### config.mk
export PLATFORM = asap7
export DESIGN_NAME = ifetch
export DESIGN_NICKNAME = d
export VERILOG_FILES = /design/src/rtl/ifetch.sv
export SDC_FILE = /design/constraint.sdc
export NUM_CORES = 1
export LEC_CHECK = 0
export BUFFER_PORTS_ARGS = -buffer_cell BUFx2_ASAP7_75t_R
export CAP_MARGIN = 0
export CORE_AREA = 1 1 19.5 19.7
export CORNER = TC
export DETAILED_ROUTE_END_ITERATION = 16
export DIE_AREA = 0 0 20.5 20.7
export PLACE_DENSITY = 0.84
export SYNTH_ARGS = -nofsm -noshare
export SYNTH_HDL_FRONTEND = slang
export SYNTH_SLANG_ARGS = --single-unit
### constraint.sdc
# times in ps, capacitances in fF
create_clock -name clk -period 260 [get_ports clk]
set_input_delay 52 -clock clk [delete_from_list [all_inputs] [get_ports clk]]
set_output_delay 52 -clock clk [all_outputs]
set_load 2 [all_outputs]
### src/rtl/ifetch.sv
// ifetch: fetch stage issuing one imem read per cycle, queueing {pc, instr} for decode; IFETCH_BYPASS_EN enables same-cycle response bypass
module ifetch #(
  parameter int DEPTH = 2
) (
  input  logic        clk,
  input  logic        rst,
  input  logic [31:0] pc,
  output logic        pc_adv,
  input  logic        flush,
  output logic        imem_req_valid,
  output logic [31:0] imem_req_addr,
  input  logic        imem_req_ready,
  input  logic        imem_rsp_valid,
  input  logic [31:0] imem_rsp_data,
  output logic        id_valid,
  output logic [31:0] id_instr,
  output logic [31:0] id_pc,
  input  logic        id_ready
);
  localparam int AW = $clog2(DEPTH);
  logic [31:0] af_mem [DEPTH];
  logic [31:0] q_pc [DEPTH];
  logic [31:0] q_instr [DEPTH];
  logic [AW-1:0] af_wr, af_rd, q_wr, q_rd;
  logic [AW:0] outstanding, drop, q_count;
  logic [AW+1:0] used;
  logic [31:0] last_pc, last_instr;
  logic fire, keep, byp, q_empty, q_pop, q_push;
  assign q_empty = q_count == '0;
  assign keep = imem_rsp_valid && drop == '0 && !flush;
`ifdef IFETCH_BYPASS_EN
  assign byp = q_empty && keep;
`else
  assign byp = 1'b0;
`endif
  assign id_valid = !q_empty || byp;
  assign id_pc = !q_empty ? q_pc[q_rd] : byp ? af_mem[af_rd] : last_pc;
  assign id_instr = !q_empty ? q_instr[q_rd] : byp ? imem_rsp_data : last_instr;
  assign q_pop = id_ready && !q_empty;
  assign q_push = keep && !(byp && id_ready);
  // A decode pop frees its slot in the same cycle, so the credit counts the queue after the pop
  assign used = {1'b0, outstanding} + {1'b0, q_count} - (AW+2)'(q_pop);
  assign imem_req_valid = !rst && !flush && used < (AW+2)'(DEPTH);
  assign fire = imem_req_valid && imem_req_ready;
  assign pc_adv = fire;
  assign imem_req_addr = pc;
  // Storage arrays need no reset: pointers and counts decide what is live
  always_ff @(posedge clk) begin
    if (fire) af_mem[af_wr] <= pc;
    if (q_push) begin
      q_pc[q_wr] <= af_mem[af_rd];
      q_instr[q_wr] <= imem_rsp_data;
    end
  end
  // Pointers, counters, and the held decode outputs; flush empties the queue and marks in-flight reads as dropped
  always_ff @(posedge clk or posedge rst) begin
    if (rst) begin
      af_wr <= '0;
      af_rd <= '0;
      q_wr <= '0;
      q_rd <= '0;
      q_count <= '0;
      outstanding <= '0;
      drop <= '0;
      last_pc <= '0;
      last_instr <= '0;
    end else begin
      af_wr <= af_wr + AW'(fire);
      af_rd <= af_rd + AW'(imem_rsp_valid);
      outstanding <= outstanding + (AW+1)'(fire) - (AW+1)'(imem_rsp_valid);
      drop <= flush ? outstanding - (AW+1)'(imem_rsp_valid) : drop - (AW+1)'(imem_rsp_valid && drop != '0);
      q_wr <= flush ? '0 : q_wr + AW'(q_push);
      q_rd <= flush ? '0 : q_rd + AW'(q_pop);
      q_count <= flush ? '0 : q_count + (AW+1)'(q_push) - (AW+1)'(q_pop);
      last_pc <= id_pc;
      last_instr <= id_instr;
    end
  end
endmodule

==> metrics.yaml, run 1 <==
fin_crit_ps: 376
path_cells: "BUFx6f -> BUFx6f -> NAND2x1 -> OA211x2 -> AO21x1 -> BUFx2"
cts_buffers: 31
hold_violations: 0
drv_slew: 0
layout-drive-gt1-share: 0.367
yosysSeqAreaShare: 0.498
route.detailed.drc: 0
diodes: 0
area_growth_pct: 22.6
layout.cells.non_filler: 1783
insertion_delay_ps: 104
grt_pass1_wl_mm: 5.29
ant_nets: 0
tightest_slew_ps: 123
fp.coreArea_um2: 339
final_cell_area_um2: 207
power_density_nw_per_um2: 27900
violations: "negative setup slack"
finalNetCount: 1695
synth_flop_cell: "DFFHQNx1"
endpoint_kind: "output pin"
clock.fmax_ghz: 2.66
m4_length_um: 360
cp_data_arrival_time_ps: 324
wirelength_mm: 3.42
fin_skew_ps: 10.4
startpoint_type: "flip-flop"
cts.path.max_buffers: 3
required_ps: 208
hpwl_mm: 2.21
clock_sinks: 266
yosys.cell_types.count: 33
synth_area_per_cell_um2: 0.132
top_layer_used: "M5"
setup-violations-final: 131
vias: 12000
rsz0062_at_grt: "true"
slowest_stage: "DFFASRHQNx1"
postSynthCellCount: 1283
pin_count: 169
placed_cell_area_um2: 186
ys_seq_elements: 266
cts_tree: "built"
maxCapViolCount: 0
setup_ws_ps: -116
path_class: "flip-flop to output pin"
timing.hold.ws_ps: 4.69
timing.slew.headroom: 0.615
globalplace.congestion: 0.541
path_max_fanout: 15
die-area_um2: 424
clk_pin_slew_ps: 16
grt_max_degree: 66
crit_top_cell: "BUFx6f"
ir_drop_mv: 6.31
grt-ovfl-total: 0
final_util: 0.611
die_h_um: 20.7
fin_crit_sh: 1.45
htree_levels: 1
portBuffers: 168
wl_m3_mm: 1.70
m2Wirelength_mm: 1.25
cpPeakStageDelay_ps: 59
place_ws_ps: -9.16
ys_async_sr_fraction: 0.278
grt_pass1_vias: 11100
dp.cells: 1602
die_x_um: 20.5
globalRouteTotalUtil: 0.0935
dr.pass1.iters: 4
drt_iter0_drc: 254
hold_class: "input pin to flip-flop"
cts_root_buf: "BUFx4"
p_leak_nw: 179
yosys_warnings: 1
via_per_inst: 6.70
start_util: 0.498
outcome: "complete, but fails checks"
rows: 68
wl_per_cell_um: 1.92
synthesis.area_um2: 169
## final cells by class
class	instances	area (um2)
timing repair buffer	360	33.4
tap	136	3.97
inverter	205	9.11
clock buffer	55	7.51
sequential	266	84.0
multi-input combinational	687	65.8
tie	74	3.24
fill	1578	132
## registers in the layout, indices dropped and copies added, names as in the netlist
name,cells
af_rd,1
last_instr,32
af_wr,1
q_count,2
last_pc,32
q_wr,1
drop,2
q_pc,64
af_mem,64
q_instr,64
outstanding,2
q_rd,1
## cell usage after synthesis, types with 2 or more instances
cell         count  area (um2)
AND2x2           4       0.350
AND3x1           2       0.175
AND5x1           2       0.233
AO21x1         196        17.1
AO22x1           2       0.262
AOI21x1          4       0.467
BUFx2           82        5.98
BUFx3           28        2.45
BUFx4f           7       0.816
BUFx6f           7        1.02
DFFASRHQNx1     74        28.1
DFFHQNx1       192        56.0
INVx1          204        8.92
NAND2x1         98        8.57
NOR2x1         132        11.5
NOR2x2           2       0.292
OA211x2         65        7.58
OA21x2          99        10.1
OR3x1           34        2.97
OR4x1           29        2.96
OR4x2            3       0.350
OR5x1            3       0.350
XNOR2x2          4       0.642
## cell usage in the layout, fill, tap and decap left out, drive strengths merged, types with 65 or more instances in the layout
master / n
INV: 205
TIEHI: 74
AO21: 196
BUF: 415
NOR2: 134
OA21: 99
NAND2: 98
OA211: 65
DFFASRHQN: 74
DFFHQN: 192
## cell families (layout without fill, tap and decap cells)
group,after synthesis,count (layout),share of synthesized area
compound gates,369,369,0.214
xor+xnor,5,5,0.00475
flops,266,266,0.498
other cells,1,74,0.000259
simple gates,313,313,0.170
buf+inv,329,620,0.114
## final timing paths
path                                   to  depth (start not counted)  slack [ps]        startpoint
max                             id_pc[29]                          6        -116              q_rd
min                         q_instr[0][8]                          4           5  imem_rsp_data[8]
max reg2reg                  af_mem[0][9]                          8         -43        q_count[0]
min reg2reg                 af_mem[1][23]                          2          67     af_mem[1][23]
max in group asynchronous     last_pc[21]                          5         200               rst
min in group asynchronous  outstanding[0]                          5          17               rst
## timing repair
action | CTS | global route
pin swaps | 9 | 35
endpoints found under the hold margin | 196 | 1
resized for setup | 91 | 43
setup buffers | 8 | 10
setup endpoints to repair | 133 | 148
cloned | 12 | 4
hold buffers | 99 | 1
## power breakdown
part	switching (mW)	internal (mW)
Combinational	1.02	1.18
Clock	0.410	0.521
Sequential	0.369	2.28
Total	1.80	3.98
## critical path, delay by kind of cell, from the launching register on
| kind | cells | cell delay, ps |
|---|---|---|
| simple gates | 1 | 11 |
| compound gates | 2 | 65 |
| buf+inv | 3 | 83 |
| flops | 1 | 59 |
## layer usage
| metal | vias to the layer above | global-route usage |
|---|---|---|
| M7 | - | 0 |
| M3 | 683 | 0.193 |
| M4 | 125 | 0.0235 |
| M2 | 6435 | 0.218 |
| M5 | 0 | 0.0206 |
| M1 | 4709 | - |
| M6 | 0 | 0 |
## metrics by stage
step | setup TNS (ps) | power [mW]
after floorplan | -481 | 4.36
after global placement | -381 | 4.69
after detailed placement | -549 | 4.73
after CTS | -9177 | 5.74
after global routing | -10929 | 5.96
final | -9604 | 5.78
Power figures use the tool's default switching activity.
==> run 2: changes to the inputs <==
CELL_PAD_IN_SITES_DETAIL_PLACEMENT = 0   (was default)
CELL_PAD_IN_SITES_GLOBAL_PLACEMENT = 1   (was default)
CORE_AREA = 1 1 20.3 20.5   (was 1 1 19.5 19.7)
DIE_AREA = 0 0 21.3 21.5   (was 0 0 20.5 20.7)
PLACE_DENSITY = 0.91   (was 0.84)
TNS_END_PERCENT = 1   (was default)
clock period = 404 ps   (was 260 ps; I/O delays follow)
==> run 2 against run 1 <==
The flow now finishes without violations. First-iteration DRC count fell by 5.5%. Count of clock-buffer cells in the layout rose by 6. Sequential cell count did not move. Cell count fell by 8.4%. Final area fell by 7.1%. Non-clock buffer count fell by 163. Total power fell by 36%. Utilization fell by 8.9 points. Global-route usage fell by 1.0 points. Clock skew fell by 3.5 ps. Critical path type unchanged. Highest routed layer unchanged.
==> metrics.yaml, run 2 (synthesis gave the netlist of run 1 again) <==
cts_buffers: 34  # +9.7%
cp_data_arrival_time_ps: 322  # -2 ps
hpwl_mm: 2.01  # -9.2%
fin_crit_sh: 0.998
cpPeakStageDelay_ps: 63  # +4 ps
timing.slew.headroom: 0.267  # -0.348
top_regs: "af_mem x64, q_instr x64, q_pc x64"
globalplace.congestion: 0.533  # -1.4%
whs_endpoint: "q_instr[0][27]"
globalRouteTotalUtil: 0.0833  # -0.0102
fin_skew_ps: 6.88  # -3.53 ps
insertion_delay_ps: 96  # -8 ps
hold_violations: 0  # unchanged
regToRegEndpoint: "af_mem[1][30]"
tightest_slew_ps: 235  # +111 ps
pin_count: 169  # unchanged
vias: 11000  # -7.6%
setup_tns_ps: 0  # +9604 ps
path_max_fanout: 21  # +6
p_leak_nw: 152  # -15%
grt_max_degree: 77  # +17%
die_h_um: 21.5  # +3.9%
startpoint_type: "flip-flop"
dr.pass1.iters: 3  # -1
hold_class: "input pin to flip-flop"
cp_top_family: "buffers and inverters"
diodes: 0  # unchanged
rows: 71  # +4.4%
die_x_um: 21.3  # +3.9%
area_growth_pct: 13.9
endpoint_kind: "output pin"
layout-drive-gt1-share: 0.301  # -0.0658
wl_per_cell_um: 1.97  # +2.6%
maxCapViolCount: 0  # unchanged
final_cell_mix: "INVx1, AO21x1, DFFHQNx1, BUFx2, NOR2x1"
cts_root_buf: "BUFx4"
cts_tree: "built"
start_util: 0.458  # -0.0398
finalNetCount: 1536  # -9.4%
r2r_cells: 6  # -2
fp.coreArea_um2: 369  # +8.7%
grt_pass1_vias: 10300  # -7.4%
clock_sinks: 266  # unchanged
power_density_nw_per_um2: 19400  # -31%
portBuffers: 168  # unchanged
crit_buf_inv: 3  # unchanged
slowest_stage: "DFFASRHQNx1"
reg2reg_from: "q_count[0]"
die-area_um2: 458  # +7.9%
grt-ovfl-total: 0  # unchanged
fin_crit_ps: 403
ir_drop_mv: 4.36  # -31%
min_from: "imem_rsp_data[27]"
timing.hold.ws_ps: 8.52  # +3.83 ps
via_per_inst: 6.76  # +0.83%
setup-violations-final: 0  # -100%
outcome: "finished, final reports clean"
htree_levels: 2  # +1
ant_nets: 0  # unchanged
wirelength_mm: 3.21  # -6.0%
hold_path_depth: 2  # -2
rsz0062_at_grt: "true"
cts.path.max_buffers: 3  # unchanged
path_cells: "BUFx6f -> BUFx12f -> NAND2x1 -> OA211x2 -> AO21x1 -> BUFx3"
grt_pass1_wl_mm: 5.06  # -4.3%
power.total_mw: 3.72  # -36%
clk_pin_slew_ps: 16  # about the same
drv_slew: 0  # unchanged
required_ps: 323  # +115 ps
path_class: "flip-flop to output pin"
clock.fmax_ghz: 2.48
regToRegSetupSlack_ps: 81  # +124 ps
final_common_cell: "INVx1"
drt_iter0_drc: 240  # -5.5%
route.detailed.drc: 0  # unchanged
==> run 2: area by class of cell <==
class                      count  area, um2
clock inverter                 1      0.117
inverter                     205       9.08
timing repair inverter         1     0.0729
fill                        1886        176
sequential                   266       84.0
clock buffer                  61       9.00
tap                          142       4.14
multi-input combinational    687       65.7
timing repair buffer         197       17.0
tie                           74       3.24
==> run 2: repair_timing <==
action                                 in CTS  in global routing
setup endpoints to repair                  66                 66
setup buffers                               4                  1
pin swaps                                   4                  2
gates cloned                                3                  2
endpoints found under the hold margin       0                  0
hold buffers                                0                  0
gates resized for setup                    27                 45
==> run 2: power by group <==
group | switching (mW) | total (mW) | leakage, nW | internal, mW
clock | 0.277 | 0.690 | 12.0 | 0.413
sequential | 0.238 | 1.70 | 56.6 | 1.46
combinational | 0.624 | 1.33 | 83.3 | 0.706
==> run 2: worst max path at each step <==
stage | startpoint | depth (start not counted) | end | slack (ps)
after floorplan | q_count[0] | 6 | imem_req_valid | 80
after global placement | q_count[0] | 6 | id_pc[12] | 66
after detailed placement | q_count[0] | 6 | id_pc[12] | 63
after CTS | q_count[0] | 4 | id_instr[9] | -5
after global routing | q_rd | 5 | id_pc[20] | -13
final | q_rd | 6 | id_pc[9] | 0.8
==> run 2: worst reg2reg max path: stages (launching register included) <==
cell and delay (ps):
DFFASRHQNx1 62, BUFx3 29, AOI21x1 18, OR5x2 64, BUFx3 27, NOR3x2 62, OA21x2 45
==> run 2: layer usage <==
layer	GRT usage	wire length [um]
M2	0.197	1330
M4	0.0307	320
M6	0	0
M7	0	0
M5	0.0202	95
M3	0.161	1470
==> run 2: stage by stage <==
step | utilization | setup WS, ps | area, um2 | instances
6_report | 0.522 | 0.838 | 192 | 1634
5_1_grt | 0.522 | -13.4 | 192 | 1634
4_1_cts | 0.519 | -5.21 | 191 | 1631
3_5_place_dp | 0.490 | 63.0 | 181 | 1562
3_3_place_gp | 0.490 | 65.8 | 181 | 1562
2_1_floorplan | - | 80.0 | 172 | 1356
==> run 3: changes to the inputs <==
CORE_AREA = 1 1 21.2 21.4   (was 1 1 20.3 20.5)
DIE_AREA = 0 0 22.2 22.4   (was 0 0 21.3 21.5)
PLACE_DENSITY = 0.88   (was 0.91)
clock period = 360 ps   (was 404 ps; I/O delays follow)
==> run 3 against run 2 <==
The flow now finishes with violations (negative setup slack). Utilization fell by 4.0 points. Via count rose by 1.7%. Sequential share of layout area fell by 0.97 points. Sequential power rose by 12%. Final area rose by 2.3%.
==> metrics.yaml, run 3 (synthesis gave the netlist of run 1 again) <==
insertion_delay_ps: 106  # +10 ps
cpPeakStageDelay_ps: 59  # -4 ps
layout-drive-gt1-share: 0.323  # +0.0218
slowest_stage: "DFFASRHQNx1"
cts_buffers: 31  # -8.8%
wl_per_cell_um: 1.98  # +0.60%
die_h_um: 22.4  # +4.2%
min_from: "imem_rsp_data[3]"
clk_pin_slew_ps: 16  # about the same
route.detailed.drc: 0  # unchanged
fin_skew_ps: 9.41  # +2.53 ps
pin_count: 169  # unchanged
clock.fmax_ghz: 2.45
diodes: 0  # unchanged
via_per_inst: 6.66  # -1.5%
endpoint_kind: "output pin"
fin_crit_sh: 1.13
setup_ws_ps: -47.8  # -48.6 ps
globalRouteTotalUtil: 0.0796  # -0.00371
finalNetCount: 1582  # +3.0%
dr.pass1.iters: 3  # unchanged
fill_cells: 2027  # +7.5%
ant_nets: 0  # unchanged
startpoint_type: "flip-flop"
timing.hold.ws_ps: 5.90  # -2.62 ps
die-area_um2: 497  # +8.6%
ir_drop_mv: 5.64  # +29%
htree_levels: 1  # -1
timing.slew.headroom: 0.523  # +0.256
grt_pass1_vias: 10400  # +1.5%
drt_iter0_drc: 239  # -0.42%
cts_tree: "built"
regToRegEndpoint: "af_mem[1][1]"
final_common_cell: "INVx1"
cts_root_buf: "BUFx4"
p_leak_nw: 158  # +4.0%
violations: "negative setup slack"
grt_max_degree: 89  # +16%
multiInputGateArea_um2: 65.8  # +0.18%
fin_crit_ps: 408
portBuffers: 168  # unchanged
final_cell_mix: "INVx1, AO21x1, DFFHQNx1, BUFx2, NOR2x1"
rows: 75  # +5.6%
wirelength_mm: 3.34  # +3.9%
grt-ovfl-total: 0  # unchanged
path_max_fanout: 23  # +9.5%
crit_buf_inv: 3  # unchanged
hold_violations: 0  # unchanged
rsz0062_at_grt: "true"
die_x_um: 22.2  # +4.2%
hold_class: "input pin to flip-flop"
final_util: 0.482  # -0.0396
seq_area_um2: 84.0  # unchanged
power.total_mw: 4.17  # +12%
cp_top_family: "buffers and inverters"
fp.coreArea_um2: 408  # +11%
start_util: 0.414  # -0.0442
whs_endpoint: "q_instr[1][3]"
cp-startpoint: "q_rd"
drv_slew: 0  # unchanged
top_regs: "af_mem x64, q_instr x64, q_pc x64"
area_growth_pct: 16.5
path_class: "flip-flop to output pin"
required_ps: 288  # -35 ps
hold_path_depth: 3  # +1
path_cells: "BUFx6f -> BUFx24 -> NAND2x1 -> OA211x2 -> AO21x1 -> BUFx3"
outcome: "complete, but fails checks"
power_density_nw_per_um2: 21200  # +9.4%
cts.path.max_buffers: 3  # unchanged
clock_sinks: 266  # unchanged
r2r_cells: 7  # +1
maxCapViolCount: 0  # unchanged
cp_data_arrival_time_ps: 336  # +13 ps
tightest_slew_ps: 153  # -81.9 ps
globalplace.congestion: 0.533  # about the same
hpwl_mm: 2.11  # +4.8%
regToRegSetupSlack_ps: 46  # -35 ps
grt_pass1_wl_mm: 5.21  # +3.0%
setup-violations-final: 66  # +66
vias: 11200  # +1.7%
reg2reg_from: "q_count[0]"
-- run 3: cell types whose count changed in the layout (fill, tap and decap cells not counted) --
cell and change:
NAND2x1 -2, BUFx16f +2, BUFx12f -2, BUFx10 +4
BUFx2 +27, BUFx4 -4, BUFx4f -7, NAND2x2 +2
BUFx8 +1, INVx6 -1, BUFx3 +23, BUFx6f +2
-- run 3: worst max path at each step --
stage / endpoint / slack, ps / cells after the start
6_report: id_instr[25] / -48 / 6
5_1_grt: id_instr[30] / -60 / 6
4_1_cts: id_pc[19] / -48 / 6
3_5_place_dp: id_pc[20] / 38 / 6
3_3_place_gp: id_pc[20] / 39 / 6
2_1_floorplan: imem_req_valid / 45 / 6
-- run 3: where the power goes --
part / internal (mW) / leakage [nW] / total (mW) / switching, mW
logic: 0.821 / 90.4 / 1.53 / 0.712
registers: 1.64 / 56.6 / 1.91 / 0.263
clock network: 0.425 / 11.0 / 0.728 / 0.303
total: 2.89 / 158 / 4.17 / 1.28
-- run 3: layout make-up --
type | instances | share of cell area
Clock buffer | 57 | 0.0422
Clock inverter | 1 | 0.000371
Inverter | 205 | 0.0462
Multi-Input combinational cell | 687 | 0.335
Sequential cell | 266 | 0.427
Tap cell | 150 | 0.0222
Tie cell | 74 | 0.0165
Timing Repair Buffer | 247 | 0.111
-- run 3: per-stage QoR --
step | TNS [ps] | cell area (um2) | setup slack (ps) | instances
2_1_floorplan | 0 | 172 | 44.8 | 1356
3_3_place_gp | 0 | 182 | 38.9 | 1575
3_5_place_dp | 0 | 182 | 37.8 | 1575
4_1_cts | -2885 | 195 | -47.7 | 1673
5_1_grt | -3388 | 197 | -59.5 | 1687
6_report | -2615 | 197 | -47.8 | 1687
-- run 3: timing repair --
| action | CTS | global route |
|---|---|---|
| resized for setup | 48 | 38 |
| setup buffers | 3 | 2 |
| hold buffers | 33 | 12 |
| pin swaps | 5 | 6 |
| cloned | 4 | 0 |
| endpoints found under the hold margin | 72 | 17 |
| setup endpoints to repair | 67 | 66 |
-- run 3: worst min-delay path, stage by stage --
cell and delay (ps):
BUFx2 15, BUFx2 18, AO21x1 20
-- run 3: routing by layer --
metal | vias up | global-route usage | wire length [um]
M1 | 4485 | - | -
M2 | 6070 | 0.196 | 1400
M3 | 570 | 0.155 | 1550
M4 | 108 | 0.0235 | 303
M5 | 0 | 0.0156 | 80
M6 | 0 | 0 | 0
M7 | - | 0 | 0
